**config.mk**
```make
export PLATFORM = asap7
export DESIGN_NAME = poly_spi_regfile
export DESIGN_NICKNAME = d
export VERILOG_FILES = /design/src/rtl/poly_spi_pkg.sv /design/src/rtl/poly_spi_sampler.sv /design/src/rtl/poly_spi_regfile.sv
export SDC_FILE = /design/constraint.sdc
export NUM_CORES = 1
export LEC_CHECK = 0
export ABC_AREA = 1
export BUFFER_PORTS_ARGS = -buffer_cell BUFx2_ASAP7_75t_R
export CAP_MARGIN = 20
export CELL_PAD_IN_SITES_DETAIL_PLACEMENT = 0
export CELL_PAD_IN_SITES_GLOBAL_PLACEMENT = 2
export CORE_ASPECT_RATIO = 1.5
export CORE_UTILIZATION = 34
export CORNER = BC
export CTS_CLUSTER_DIAMETER = 8
export CTS_CLUSTER_SIZE = 25
export DETAILED_ROUTE_END_ITERATION = 7
export PLACE_DENSITY = 0.76
export SETUP_SLACK_MARGIN = 15.0
export SYNTH_ARGS = -nofsm -noshare
export SYNTH_HDL_FRONTEND = slang
export SYNTH_SLANG_ARGS = --single-unit
```
**constraint.sdc**
```tcl
# times in ps, capacitances in fF
create_clock -name clk -period 200 [get_ports clk]
set_input_delay 10 -clock clk [delete_from_list [all_inputs] [get_ports clk]]
set_output_delay 10 -clock clk [all_outputs]
set_load 3 [all_outputs]
```
**src/rtl/poly_spi_pkg.sv**
```systemverilog
// Shared constants, opcodes, frame-length helper and FSM state type for the polygon SPI register file.
// Optional readback is enabled with the POLY_SPI_READBACK_EN macro (see poly_spi_regfile).
package poly_spi_pkg;

  localparam int unsigned NUM_POLY_DEF = 4;
  localparam int unsigned X_W_DEF      = 7;
  localparam int unsigned Y_W_DEF      = 6;
  localparam int unsigned COLOR_W_DEF  = 6;
  localparam int unsigned CMD_W        = 8;

  localparam logic [7:0] OP_LOAD      = 8'h80;
  localparam logic [7:0] OP_CLEAR     = 8'h40;
  localparam logic [7:0] OP_READ      = 8'hC0;
  localparam logic [7:0] OP_BG        = 8'h01;
  localparam logic [7:0] OP_SLOT_MASK = 8'hF8;

  // Total frame length: command byte plus color and three (x,y) vertices.
  function automatic int unsigned frame_w(input int unsigned x_w, input int unsigned y_w,
                                          input int unsigned color_w);
    return CMD_W + color_w + 3 * x_w + 3 * y_w;
  endfunction

  typedef enum logic [1:0] {
    ST_IDLE,
    ST_CMD,
    ST_PAYLOAD,
    ST_DONE
  } spi_state_e;

endpackage

```
**src/rtl/poly_spi_sampler.sv**
```systemverilog
// Brings the asynchronous SPI pins into the clk domain and detects sck edges.
module poly_spi_sampler (
  input  logic clk,
  input  logic rst_n,
  input  logic cs_in,
  input  logic sck_in,
  input  logic mosi_in,
  output logic cs_sync,
  output logic mosi_sync,
  output logic sck_rise_c,
  output logic sck_fall_c
);

  logic [2:0] sck_q;
  logic       cs_meta;
  logic       mosi_meta;

  // Chip select resets to its inactive (high) level so no frame starts spuriously.
  always_ff @(posedge clk) begin
    if (!rst_n) begin
      sck_q     <= '0;
      cs_meta   <= 1'b1;
      cs_sync   <= 1'b1;
      mosi_meta <= 1'b0;
      mosi_sync <= 1'b0;
    end else begin
      sck_q     <= {sck_q[1:0], sck_in};
      cs_meta   <= cs_in;
      cs_sync   <= cs_meta;
      mosi_meta <= mosi_in;
      mosi_sync <= mosi_meta;
    end
  end

  assign sck_rise_c = sck_q[1] & ~sck_q[2];
  assign sck_fall_c = ~sck_q[1] & sck_q[2];

endmodule

```
**src/rtl/poly_spi_regfile.sv**
```systemverilog
// SPI-loaded polygon register file: one LSB-first frame per command, committed once on completion.
// Define POLY_SPI_READBACK_EN to build the 0xC0|k slot readback path on miso_out.
module poly_spi_regfile
  import poly_spi_pkg::*;
#(
  parameter int unsigned NUM_POLY = NUM_POLY_DEF,
  parameter int unsigned X_W      = X_W_DEF,
  parameter int unsigned Y_W      = Y_W_DEF,
  parameter int unsigned COLOR_W  = COLOR_W_DEF
) (
  input  logic                        clk,
  input  logic                        rst_n,
  input  logic                        cs_in,
  input  logic                        sck_in,
  input  logic                        mosi_in,
  output logic                        miso_out,
  input  logic                        en_load,
  output logic [COLOR_W-1:0]          bg_color_out,
  output logic [NUM_POLY*COLOR_W-1:0] poly_color_out,
  output logic [NUM_POLY*X_W-1:0]     v0_x_out,
  output logic [NUM_POLY*X_W-1:0]     v1_x_out,
  output logic [NUM_POLY*X_W-1:0]     v2_x_out,
  output logic [NUM_POLY*Y_W-1:0]     v0_y_out,
  output logic [NUM_POLY*Y_W-1:0]     v1_y_out,
  output logic [NUM_POLY*Y_W-1:0]     v2_y_out,
  output logic [NUM_POLY-1:0]         poly_enable_out,
  output logic                        frame_done,
  output logic                        cmd_err
);

  localparam int unsigned FRAME_W = frame_w(X_W, Y_W, COLOR_W);
  localparam int unsigned PAY_W   = FRAME_W - CMD_W;
  localparam int unsigned CNT_W   = $clog2(FRAME_W + 1);
  localparam int unsigned OFF_COL = CMD_W;
  localparam int unsigned OFF_V0X = OFF_COL + COLOR_W;
  localparam int unsigned OFF_V1X = OFF_V0X + X_W;
  localparam int unsigned OFF_V2X = OFF_V1X + X_W;
  localparam int unsigned OFF_V0Y = OFF_V2X + X_W;
  localparam int unsigned OFF_V1Y = OFF_V0Y + Y_W;
  localparam int unsigned OFF_V2Y = OFF_V1Y + Y_W;

  logic cs_sync, mosi_sync, sck_rise_c, sck_fall_c;

  poly_spi_sampler u_sampler (
    .clk        (clk),
    .rst_n      (rst_n),
    .cs_in      (cs_in),
    .sck_in     (sck_in),
    .mosi_in    (mosi_in),
    .cs_sync    (cs_sync),
    .mosi_sync  (mosi_sync),
    .sck_rise_c (sck_rise_c),
    .sck_fall_c (sck_fall_c)
  );

  spi_state_e         state_q, state_d;
  logic [CNT_W-1:0]   cnt_q;
  logic [FRAME_W-1:0] frame_q;
  logic               commit_q;
  logic               sample_c, last_bit_c, cmd_bit_c;

  assign sample_c   = sck_rise_c & en_load & ~cs_sync & (state_q != ST_DONE);
  assign cmd_bit_c  = sample_c & (cnt_q == CNT_W'(CMD_W - 1));
  assign last_bit_c = sample_c & (cnt_q == CNT_W'(FRAME_W - 1));

  always_ff @(posedge clk) begin
    if (!rst_n) state_q <= ST_IDLE;
    else        state_q <= state_d;
  end

  // Phase follows the received bit count; cs high aborts from anywhere.
  always_comb begin
    state_d = state_q;
    if (cs_sync) begin
      state_d = ST_IDLE;
    end else begin
      case (state_q)
        ST_IDLE:    state_d = ST_CMD;
        ST_CMD:     if (cmd_bit_c) state_d = ST_PAYLOAD;
        ST_PAYLOAD: if (last_bit_c) state_d = ST_DONE;
        ST_DONE:    state_d = ST_DONE;
        default:    state_d = ST_IDLE;
      endcase
    end
  end

  always_ff @(posedge clk) begin
    if (!rst_n) begin
      cnt_q    <= '0;
      frame_q  <= '0;
      commit_q <= 1'b0;
    end else begin
      commit_q <= last_bit_c;
      if (cs_sync) begin
        cnt_q   <= '0;
        frame_q <= '0;
      end else if (sample_c) begin
        frame_q[cnt_q] <= mosi_sync;
        cnt_q          <= cnt_q + CNT_W'(1);
      end
    end
  end

  logic [7:0] cmd_c;
  logic [2:0] slot_c;
  logic       slot_ok_c, is_load_c, is_clear_c, is_bg_c, is_read_c, cmd_ok_c;

  assign cmd_c      = frame_q[CMD_W-1:0];
  assign slot_c     = cmd_c[2:0];
  assign slot_ok_c  = 32'(slot_c) < NUM_POLY;
  assign is_load_c  = ((cmd_c & OP_SLOT_MASK) == OP_LOAD) & slot_ok_c;
  assign is_clear_c = ((cmd_c & OP_SLOT_MASK) == OP_CLEAR) & slot_ok_c;
  assign is_bg_c    = (cmd_c == OP_BG);
`ifdef POLY_SPI_READBACK_EN
  assign is_read_c  = ((cmd_c & OP_SLOT_MASK) == OP_READ) & slot_ok_c;
`else
  assign is_read_c  = 1'b0;
`endif
  assign cmd_ok_c   = is_load_c | is_clear_c | is_bg_c | is_read_c;

  // Single commit per frame; a read command only acknowledges.
  always_ff @(posedge clk) begin
    if (!rst_n) begin
      bg_color_out    <= '0;
      poly_color_out  <= '0;
      v0_x_out        <= '0;
      v1_x_out        <= '0;
      v2_x_out        <= '0;
      v0_y_out        <= '0;
      v1_y_out        <= '0;
      v2_y_out        <= '0;
      poly_enable_out <= '0;
      frame_done      <= 1'b0;
      cmd_err         <= 1'b0;
    end else begin
      frame_done <= commit_q & cmd_ok_c;
      cmd_err    <= commit_q & ~cmd_ok_c;
      if (commit_q && is_bg_c) bg_color_out <= frame_q[OFF_COL +: COLOR_W];
      for (int k = 0; k < int'(NUM_POLY); k++) begin
        if (commit_q && slot_c == 3'(k)) begin
          if (is_load_c) begin
            poly_color_out[k*COLOR_W +: COLOR_W] <= frame_q[OFF_COL +: COLOR_W];
            v0_x_out[k*X_W +: X_W]               <= frame_q[OFF_V0X +: X_W];
            v1_x_out[k*X_W +: X_W]               <= frame_q[OFF_V1X +: X_W];
            v2_x_out[k*X_W +: X_W]               <= frame_q[OFF_V2X +: X_W];
            v0_y_out[k*Y_W +: Y_W]               <= frame_q[OFF_V0Y +: Y_W];
            v1_y_out[k*Y_W +: Y_W]               <= frame_q[OFF_V1Y +: Y_W];
            v2_y_out[k*Y_W +: Y_W]               <= frame_q[OFF_V2Y +: Y_W];
            poly_enable_out[k]                   <= 1'b1;
          end else if (is_clear_c) begin
            poly_color_out[k*COLOR_W +: COLOR_W] <= '0;
            v0_x_out[k*X_W +: X_W]               <= '0;
            v1_x_out[k*X_W +: X_W]               <= '0;
            v2_x_out[k*X_W +: X_W]               <= '0;
            v0_y_out[k*Y_W +: Y_W]               <= '0;
            v1_y_out[k*Y_W +: Y_W]               <= '0;
            v2_y_out[k*Y_W +: Y_W]               <= '0;
            poly_enable_out[k]                   <= 1'b0;
          end
        end
      end
    end
  end

`ifdef POLY_SPI_READBACK_EN
  logic [PAY_W-1:0] tx_q, rd_pay_c;
  logic [7:0]       cmd_live_c;
  logic             rd_active_q, load_rd_c;

  // The command byte is complete including the bit being sampled right now.
  assign cmd_live_c = {mosi_sync, frame_q[CMD_W-2:0]};
  assign load_rd_c  = cmd_bit_c & ((cmd_live_c & OP_SLOT_MASK) == OP_READ)
                    & (32'(cmd_live_c[2:0]) < NUM_POLY);

  always_comb begin
    rd_pay_c = '0;
    for (int k = 0; k < int'(NUM_POLY); k++) begin
      if (cmd_live_c[2:0] == 3'(k)) begin
        rd_pay_c = {v2_y_out[k*Y_W +: Y_W], v1_y_out[k*Y_W +: Y_W], v0_y_out[k*Y_W +: Y_W],
                    v2_x_out[k*X_W +: X_W], v1_x_out[k*X_W +: X_W], v0_x_out[k*X_W +: X_W],
                    poly_color_out[k*COLOR_W +: COLOR_W]};
      end
    end
  end

  always_ff @(posedge clk) begin
    if (!rst_n || cs_sync) begin
      tx_q        <= '0;
      rd_active_q <= 1'b0;
      miso_out    <= 1'b0;
    end else if (load_rd_c) begin
      tx_q        <= rd_pay_c;
      rd_active_q <= 1'b1;
    end else if (sck_fall_c && rd_active_q) begin
      miso_out <= tx_q[0];
      tx_q     <= tx_q >> 1;
    end
  end
`else
  logic unused_c;
  assign unused_c = sck_fall_c;
  assign miso_out = 1'b0;
`endif

endmodule

```
==> qor.yml, run 1 <==
power_and_ir_drop:
  combPwrFrac: 0.043
  pwr-share-clk: 0.410
  p_seq_frac: 0.548
  switching_share: 0.232
  switchingPower_uw: 833
  p_int_uw: 2760
  p_leak_uw: 0.166
  total_power_uw: 3590
  ir_drop_mv: 8.76
  cellPowerDensity_nw_per_um2: 15700
synth:
  yosysUniqueCellTypes: 22
  netlist.area_leader.share: 0.415
  synth.avg_cell_area_um2: 0.126
  ys_ff_latch: 261
  yosysWarnings: 1
  synth_area_leaders: "DFFHQNx1 (42%), NOR2x1 (11%), OAI21x1 (11%)"
  synth_cells: 1451
  synth_largest_area_cell: "DFFHQNx1"
  syn_nets: 1457
  seq_area_frac_synth: 0.415
  synth_area_um2: 183
timing:
  layout_min_cycle_time_ps: 200
  hold_viol: 0
  fin_crit_sh: 0.998
  hold_ws_ps: 4.16
  max_clock_freq_mhz: 5010
  final.setup_skew_ps: 6.57
  fin_ws_ps: 0.370
  maxSlewViolCount: 0
  fin_tns_setup_ps: 0
  setup_violations: 0
  rsz0062_at_grt: "true"
  tightest_slew_ps: 129
  relSlewSlack: 0.596
setup_path:
  cp_num_cells: 10
  cp-startpoint: "frame_q[6]"
  cpPeakStageDelay_ps: 51
  endpoint: "v1_y_out[12]"
  arrival_ps: 254
  cp_num_buf_inv: 5
  path_cells: "INVx2, NAND3x1, AOI21x1, BUFx6f, NAND3x2, BUFx6f, BUFx6f, BUFx12f, AND2x4, NOR2x1"
  criticalPathCategory: "flop to flop"
  r2r_slack_ps: 0.4
  worstPathRequired_ps: 254
  ff2ff_path_depth: 10
  critPathTopFamily: "buffers and inverters"
  slowest_stage: "DFFHQNx2"
  crit_top_cell: "BUFx6f"
  critPathMaxFanout: 7
  rr_startpoint: "frame_q[6]"
  cp-end-kind: "flop"
  cp-start-kind: "flop"
  timing.rr.end: "v1_y_out[12]"
die:
  start_util: 0.342
  die_area_um2: 638
  row_count: 105
  core_um2: 536
  die_h_um: 30.4
  fp.dieW_um: 21.0
  io_pins: 199
cells_and_area:
  drive_above_1_share: 0.352
  utilization: 0.427
  layout.nets: 1727
  synthToLayoutAreaGrowth_pct: 24.8
  antenna_cells: 0
grt:
  grt_max_degree: 45
  grt_first_pass_wirelength_um: 6620
  grt_overflow: 0
  grt_usage: 0.0817
  grt_pass1_vias: 11700
clock_network:
  cts_max_level: 1
  cts_tree: "built"
  clk_latency_ps: 63
  cts_buffer_depth: 3
  path_clk_slew_ps: 15
  cts_buffers: 15
  root_buffer: "BUFx8"
  clock-sinks: 261
placement:
  globalplace.congestion: 0.551
  dp_slack_ps: -4.76
  io_buffer_count: 197
  post-dp-hpwl_um: 3110
drt:
  viasPerCell: 6.45
  drcViolationCount: 0
  drt_iter0_markers: 170
  drt-total-wl_um: 4490
  via_count: 12500
  drtPass1Iterations: 4
  ant_nets: 0
  wire_per_inst_um: 2.32
status:
  status: "complete, no violations"
run:
  drv_cap: 0
hold_path:
  min_path_type: "input pin to flop"
-- tightest hold or removal path: cells and delay by family --
kind	cells	cell delay, ps
and+or+nand+nor	1	12
buffers and inverters	5	58
-- synthesized netlist by cell type (all sizes together) --
cell / number
OR4: 26
AND3: 19
INV: 228
OAI21: 170
AND2: 165
OR3: 1
OA21: 2
AOI21: 91
AOI221: 1
TIELO: 1
NAND3: 60
NOR2: 233
BUF: 94
NOR3: 2
NAND2: 43
AO21: 53
DFFHQN: 261
OR2: 1
-- stage by stage --
stage | cell area [um2] | std cells
after detailed placement | 207 | 1851
after CTS | 220 | 1909
after floorplan | 184 | 1451
after global placement | 207 | 1851
final | 229 | 1934
after global routing | 229 | 1934
-- per-layer routing --
| layer | vias to the layer above | GRT usage | wire, um |
|---|---|---|---|
| M7 | - | 0 | 0 |
| M2 | 6863 | 0.185 | 1810 |
| M1 | 5021 | - | - |
| M6 | 0 | 0 | 0 |
| M4 | 124 | 0.0165 | 277 |
| M5 | 0 | 0.0157 | 109 |
| M3 | 472 | 0.176 | 2290 |
-- logic make-up (layout without fill, tap and decap cells) --
kind of cell	Yosys count	in the layout	share of synthesized area
other cells	1	1	0.000239
buf+inv	322	592	0.0997
flops	261	261	0.415
simple gates	550	553	0.291
compound gates	317	317	0.194
-- placed cells by master, fill, tap and decap left out, drive strengths merged --
cell,instances
DFFHQN,261
AOI21,91
NAND2,43
NAND3,60
OAI21,170
AO21,53
INV,229
OR3,1
NOR3,2
AND2,165
NOR2,236
AND3,19
BUF,361
TIELO,1
OR4,26
CKINVDC,2
AOI221,1
OA21,2
OR2,1
-- power groups by stage --
stage	sequential (uW)	clock (uW)	combinational (uW)
after floorplan	2040	0	124
after global placement	2040	0	142
after detailed placement	2040	0	143
after CTS	1970	1490	150
after global routing	1960	1540	160
final	1970	1470	154
-- layout make-up --
class	instances	area [um2]
tap	210	6.12
clock inverter	3	0.846
timing repair buffer	344	34.9
clock buffer	17	5.04
inverter	228	10.2
tie	1	0.0437
sequential	261	76.2
multi-input combinational	870	95.4
fill	2743	307
-- flip-flops by register name, indices dropped and copies added (netlist names), 3 cells and up --
signal,flops
v1_y_out,24
bg_color_out,6
poly_color_out,24
cnt_q,6
v2_x_out,28
frame_q,53
v0_y_out,24
v0_x_out,28
u_sampler.sck_q,3
v2_y_out,24
poly_enable_out,4
v1_x_out,28
-- worst min path at each step --
| stage | start | to | slack (ps) | cells after the start |
|---|---|---|---|---|
| after CTS | en_load | cnt_q[1] | 2 | 6 |
| after detailed placement | mosi_in | u_sampler.mosi_meta | 24 | 2 |
| final | mosi_in | u_sampler.mosi_meta | 4 | 6 |
| after global routing | mosi_in | u_sampler.mosi_meta | 2 | 6 |
| after floorplan | mosi_in | u_sampler.mosi_meta | 12 | 1 |
| after global placement | sck_in | u_sampler.sck_q[0] | 24 | 2 |
-- timing repair --
action,in CTS,in global routing
setup endpoints to repair,220,236
hold buffers,15,0
hold endpoints to repair,54,0
cloned,10,11
resized for setup,76,110
pin swaps,12,53
setup buffers,13,15
Power figures use the tool's default switching activity.
==> run 2: changes to the inputs <==
--- a/config.mk
+++ b/config.mk
@@ -17,6 +17,7 @@
 export CTS_CLUSTER_SIZE = 25
 export DETAILED_ROUTE_END_ITERATION = 7
 export PLACE_DENSITY = 0.76
+export RECOVER_POWER = 25
 export SETUP_SLACK_MARGIN = 15.0
 export SYNTH_ARGS = -nofsm -noshare
 export SYNTH_HDL_FRONTEND = slang
==> qor.yml, run 2 (same netlist as run 1, synthesis figures left out) <==
timing:
  fin_ws_ps: 0.516
  tightest_slew_ps: 129
  max_clock_freq_mhz: 5010
  fin_crit_sh: 0.997
  layout_min_cycle_time_ps: 199
  final.setup_skew_ps: 6.50
  relSlewSlack: 0.596
  rsz0062_at_grt: "true"
  maxSlewViolCount: 0
  hold_viol: 0
  fin_tns_setup_ps: 0
  setup_violations: 0
hold_path:
  min_path_type: "input pin to flop"
  holdPathEnd: "u_sampler.mosi_meta"
  min-delay-start: "mosi_in"
  hold_depth: 6
die:
  die_area_um2: 638
  die_h_um: 30.4
  row_count: 105
  io_pins: 199
  start_util: 0.342
  fp.dieW_um: 21.0
  core_um2: 536
setup_path:
  timing.rr.end: "v1_x_out[8]"
  cp-start-kind: "flop"
  r2r_slack_ps: 0.5
  crit_top_cell: "BUFx6f"
  rr_startpoint: "frame_q[6]"
  slowest_stage: "DFFHQNx2"
  arrival_ps: 249
  ff2ff_path_depth: 8
  critPathMaxFanout: 11
  cp-end-kind: "flop"
  cp_num_buf_inv: 3
  criticalPathCategory: "flop to flop"
  cpPeakStageDelay_ps: 51
  path_cells: "NAND3x1, AOI21x1, BUFx6f, NAND3x2, BUFx6f, BUFx6f, OAI21x1, NOR2x1"
  worstPathRequired_ps: 250
  critPathTopFamily: "buffers and inverters"
clock_network:
  clock-sinks: 261
  cts_tree: "built"
  root_buffer: "BUFx8"
  cts_buffer_depth: 3
  cts_max_level: 1
  clk_latency_ps: 63
  path_clk_slew_ps: 15
  cts_buffers: 15
placement:
  dpl-instance-area_um2: 207
  globalplace.congestion: 0.551
  dp_slack_ps: -4.76
  post-dp-hpwl_um: 3110
  dp.cells: 1851
  io_buffer_count: 197
cells_and_area:
  layoutNonFillerInstCount: 1934
  finalInstanceArea_um2: 229
  regMostFlops: "frame_q"
  largest_register_ffs: 53
  final_cell_mix: "DFFHQNx1 (257), INVx1 (217), BUFx2 (212), NOR2x1 (188), OAI21x1 (170)"
  drive_above_1_share: 0.351
  layout.nets: 1727
  final_common_cell: "DFFHQNx1"
  antenna_cells: 0
  synthToLayoutAreaGrowth_pct: 24.8
drt:
  via_count: 12500
  drt_iter0_markers: 163
  viasPerCell: 6.47
  ant_nets: 0
  drt-total-wl_um: 4490
  drtPass1Iterations: 4
  drcViolationCount: 0
  wire_per_inst_um: 2.32
power_and_ir_drop:
  total_power_uw: 3590
  cellPowerDensity_nw_per_um2: 15700
  p_leak_uw: 0.166
  ir_drop_mv: 8.76
grt:
  grt_pass1_vias: 11700
  grt_max_degree: 45
  grt_usage: 0.0817
  grt_overflow: 0
  grt_first_pass_wirelength_um: 6620
status:
  status: "complete, no violations"
run:
  drv_cap: 0
-- run 2: repair_timing --
| item | 4_1_cts | 5_1_grt |
|---|---|---|
| hold endpoints to repair | 54 | 0 |
| endpoints found under the setup margin | 220 | 236 |
| pin swaps | 12 | 53 |
| setup buffers | 13 | 15 |
| cloned | 10 | 11 |
| hold buffers | 15 | 0 |
| resized for setup | 76 | 110 |
-- run 2: routing by layer --
layer,vias to the layer above,share of wire,track usage,wire length (um)
M2,6885,0.40,0.185,1810
M5,0,0.024,0.0157,109
M3,481,0.51,0.176,2290
M7,-,0,0,0
M4,124,0.063,0.0165,284
M6,0,0,0,0
M1,5020,-,-,-
-- run 2: metrics by stage --
step | utilization | hold WS, ps
2_1_floorplan | - | 12.2
3_5_place_dp | 0.386 | 24.1
3_3_place_gp | 0.386 | 23.9
4_1_cts | 0.411 | 1.53
6_report | 0.427 | 4.17
5_1_grt | 0.427 | 1.95
-- run 2: how the worst max path moves through the flow --
stage	start	end	slack, ps	cells after the start
floorplan	frame_q[7]	v0_x_out[21]	9	8
global placement	frame_q[5]	v2_x_out[4]	-5	7
detailed placement	frame_q[5]	v2_x_out[4]	-5	7
CTS	frame_q[7]	v2_y_out[22]	6	8
global route	frame_q[7]	v2_y_out[10]	-4	8
finish	frame_q[6]	v1_x_out[8]	0.5	8
-- run 2: tightest hold or removal path, cell delays in order --
cell and delay [ps]:
BUFx2 10, BUFx2 12, BUFx2 12, BUFx2 12
AND2x2 12, BUFx2 12
-- run 2: power breakdown --
part	switching, uW	total, uW	internal (uW)
Combinational	97.8	154	55.8
Clock	734	1470	737
Sequential	1.37	1970	1960
Total	833	3590	2760
-- run 2: area by class of cell --
type / count / area (um2)
clock inverter: 3 / 0.846
tap: 210 / 6.12
sequential: 261 / 76.2
inverter: 228 / 10.2
clock buffer: 17 / 5.04
timing repair buffer: 344 / 34.9
fill: 2744 / 307
tie: 1 / 0.0437
multi-input combinational: 870 / 95.4
==> run 3: changes to the inputs <==
--- a/config.mk
+++ b/config.mk
@@ -16,9 +16,11 @@
 export CTS_CLUSTER_DIAMETER = 8
 export CTS_CLUSTER_SIZE = 25
 export DETAILED_ROUTE_END_ITERATION = 7
+export GPL_TIMING_DRIVEN = 0
 export PLACE_DENSITY = 0.76
 export RECOVER_POWER = 25
 export SETUP_SLACK_MARGIN = 15.0
+export SLEW_MARGIN = 20
 export SYNTH_ARGS = -nofsm -noshare
 export SYNTH_HDL_FRONTEND = slang
 export SYNTH_SLANG_ARGS = --single-unit
==> constraint.sdc (replaced) <==
# times in ps, capacitances in fF
create_clock -name clk -period 200 [get_ports clk]
set_input_delay 0 -clock clk [delete_from_list [all_inputs] [get_ports clk]]
set_output_delay 0 -clock clk [all_outputs]
set_load 3 [all_outputs]
==> qor.yml, run 3 (same netlist as run 1, synthesis figures left out) <==
timing:
  hold_ws_ps: 4.73
  rsz0062_at_grt: "true"
  tightest_slew_ps: 74.4
  maxSlewViolCount: 0
  fin_ws_ps: -12.7
  max_clock_freq_mhz: 4700
  setup_violations: 168
  relSlewSlack: 0.768
  hold_viol: 0
  final.setup_skew_ps: 5.96
  fin_crit_sh: 1.06
  layout_min_cycle_time_ps: 213
clock_network:
  cts_tree: "built"
  cts_buffer_depth: 3
  path_clk_slew_ps: 13
  cts_max_level: 1
  cts_buffers: 16
  root_buffer: "BUFx8"
  clock-sinks: 261
  clk_latency_ps: 66
cells_and_area:
  layoutNonFillerInstCount: 2017
  regMostFlops: "frame_q"
  final_cell_mix: "DFFHQNx1 (254), BUFx2 (248), INVx1 (210), NOR2x1 (175), OAI21x1 (170)"
  final_common_cell: "DFFHQNx1"
  drive_above_1_share: 0.401
  utilization: 0.460
  finalInstanceArea_um2: 247
  synthToLayoutAreaGrowth_pct: 34.5
  antenna_cells: 0
  layout.nets: 1806
  largest_register_ffs: 53
drt:
  drcViolationCount: 0
  drt_iter0_markers: 141
  wire_per_inst_um: 2.44
  drt-total-wl_um: 4930
  via_count: 13000
  m3WireLength_um: 2540
  wl_m4_um: 321
  ant_nets: 0
  viasPerCell: 6.46
  drtPass1Iterations: 4
  wl_m2_um: 1910
hold_path:
  min-delay-start: "rst_n"
  min_path_type: "input pin to flop"
power_and_ir_drop:
  ir_drop_mv: 7.12
  p_leak_uw: 0.198
  total_power_uw: 3680
  cellPowerDensity_nw_per_um2: 14900
setup_path:
  criticalPathCategory: "flop to flop"
  arrival_ps: 268
  slowest_stage: "DFFHQNx2"
  cp-startpoint: "frame_q[6]"
  crit_top_cell: "BUFx6f"
  cp_num_buf_inv: 5
  rr_startpoint: "frame_q[6]"
  cp-start-kind: "flop"
  path_cells: "INVx2, NAND3x1, AOI21x1, BUFx6f, BUFx4f, NAND3x2, BUFx6f, BUFx12f, AND2x4, NOR2x1"
  critPathMaxFanout: 7
  cp-end-kind: "flop"
  cpPeakStageDelay_ps: 51
  worstPathRequired_ps: 256
  critPathTopFamily: "buffers and inverters"
die:
  row_count: 105
  die_h_um: 30.4
  start_util: 0.342
  fp.dieW_um: 21.0
  core_um2: 536
  die_area_um2: 638
  io_pins: 199
placement:
  globalplace.congestion: 0.553
  dpl-instance-area_um2: 205
  dp.cells: 1858
  post-dp-hpwl_um: 3360
  io_buffer_count: 197
status:
  status: "complete, but fails checks"
  violations: "negative setup slack"
grt:
  grt_overflow: 0
  grt_usage: 0.0916
  grt_max_degree: 26
  grt_first_pass_wirelength_um: 7250
  grt_pass1_vias: 12300
run:
  drv_cap: 0
## run 3: path summary, 6_finish.rpt
| check | end | slack (ps) | cells after the start |
|---|---|---|---|
| hold reg to reg | u_sampler.sck_q[1] | 31 | 1 |
| hold / removal | frame_q[7] | 5 | 6 |
| setup / recovery | v2_x_out[7] | -13 | 10 |
| setup reg to reg | v2_x_out[7] | -13 | 10 |
## run 3: worst reg2reg max path, stage delays in order (launching register included)
cell and delay [ps]:
DFFHQNx2 51, INVx2 13, NAND3x1 9, AOI21x1 12
BUFx6f 19, BUFx4f 19, NAND3x2 8, BUFx6f 18
BUFx12f 33, AND2x4 18, NOR2x1 7
## run 3: area by class of cell
class                      instances  area (um2)
clock inverter                     7        1.68
multi-input combinational        872         100
fill                            2763         289
buffer                            94        14.4
tap                              210        6.12
tie                                1      0.0437
inverter                         228        10.3
clock buffer                      18        5.25
sequential                       261        76.2
timing repair buffer             326        32.2
## run 3: metal layers
metal  global-route usage  vias to the layer above  part of all wire
M2                  0.206                     7184              0.39
M5                 0.0220                        0             0.031
M4                 0.0171                      143             0.065
M3                  0.198                      528              0.52
M1                      -                     5182                 -
M6                      0                        0                 0
M7                      0                        -                 0
## run 3: through the flow
step / worst slack, ps / setup TNS, ps
after global routing: -19.3 / -2119
after detailed placement: -29.4 / -3427
after global placement: -29.0 / -3273
after CTS: -1.58 / -11.1
after floorplan: 8.74 / 0
final: -12.7 / -912
## run 3: power breakdown
| part | internal [uW] | leakage, uW | switching [uW] | total (uW) |
|---|---|---|---|---|
| logic | 50.1 | 0.149 | 100 | 151 |
| clock network | 781 | 0.00607 | 785 | 1570 |
| registers | 1970 | 0.0433 | 1.28 | 1970 |
## run 3: timing repair
item                                    in CTS  in global routing
resized for setup                          337                 90
pin swaps                                  115                107
endpoints found under the setup margin     248                241
hold buffers                                20                  0
cloned                                      32                  7
setup buffers                               47                 28
endpoints found under the hold margin       60                  0
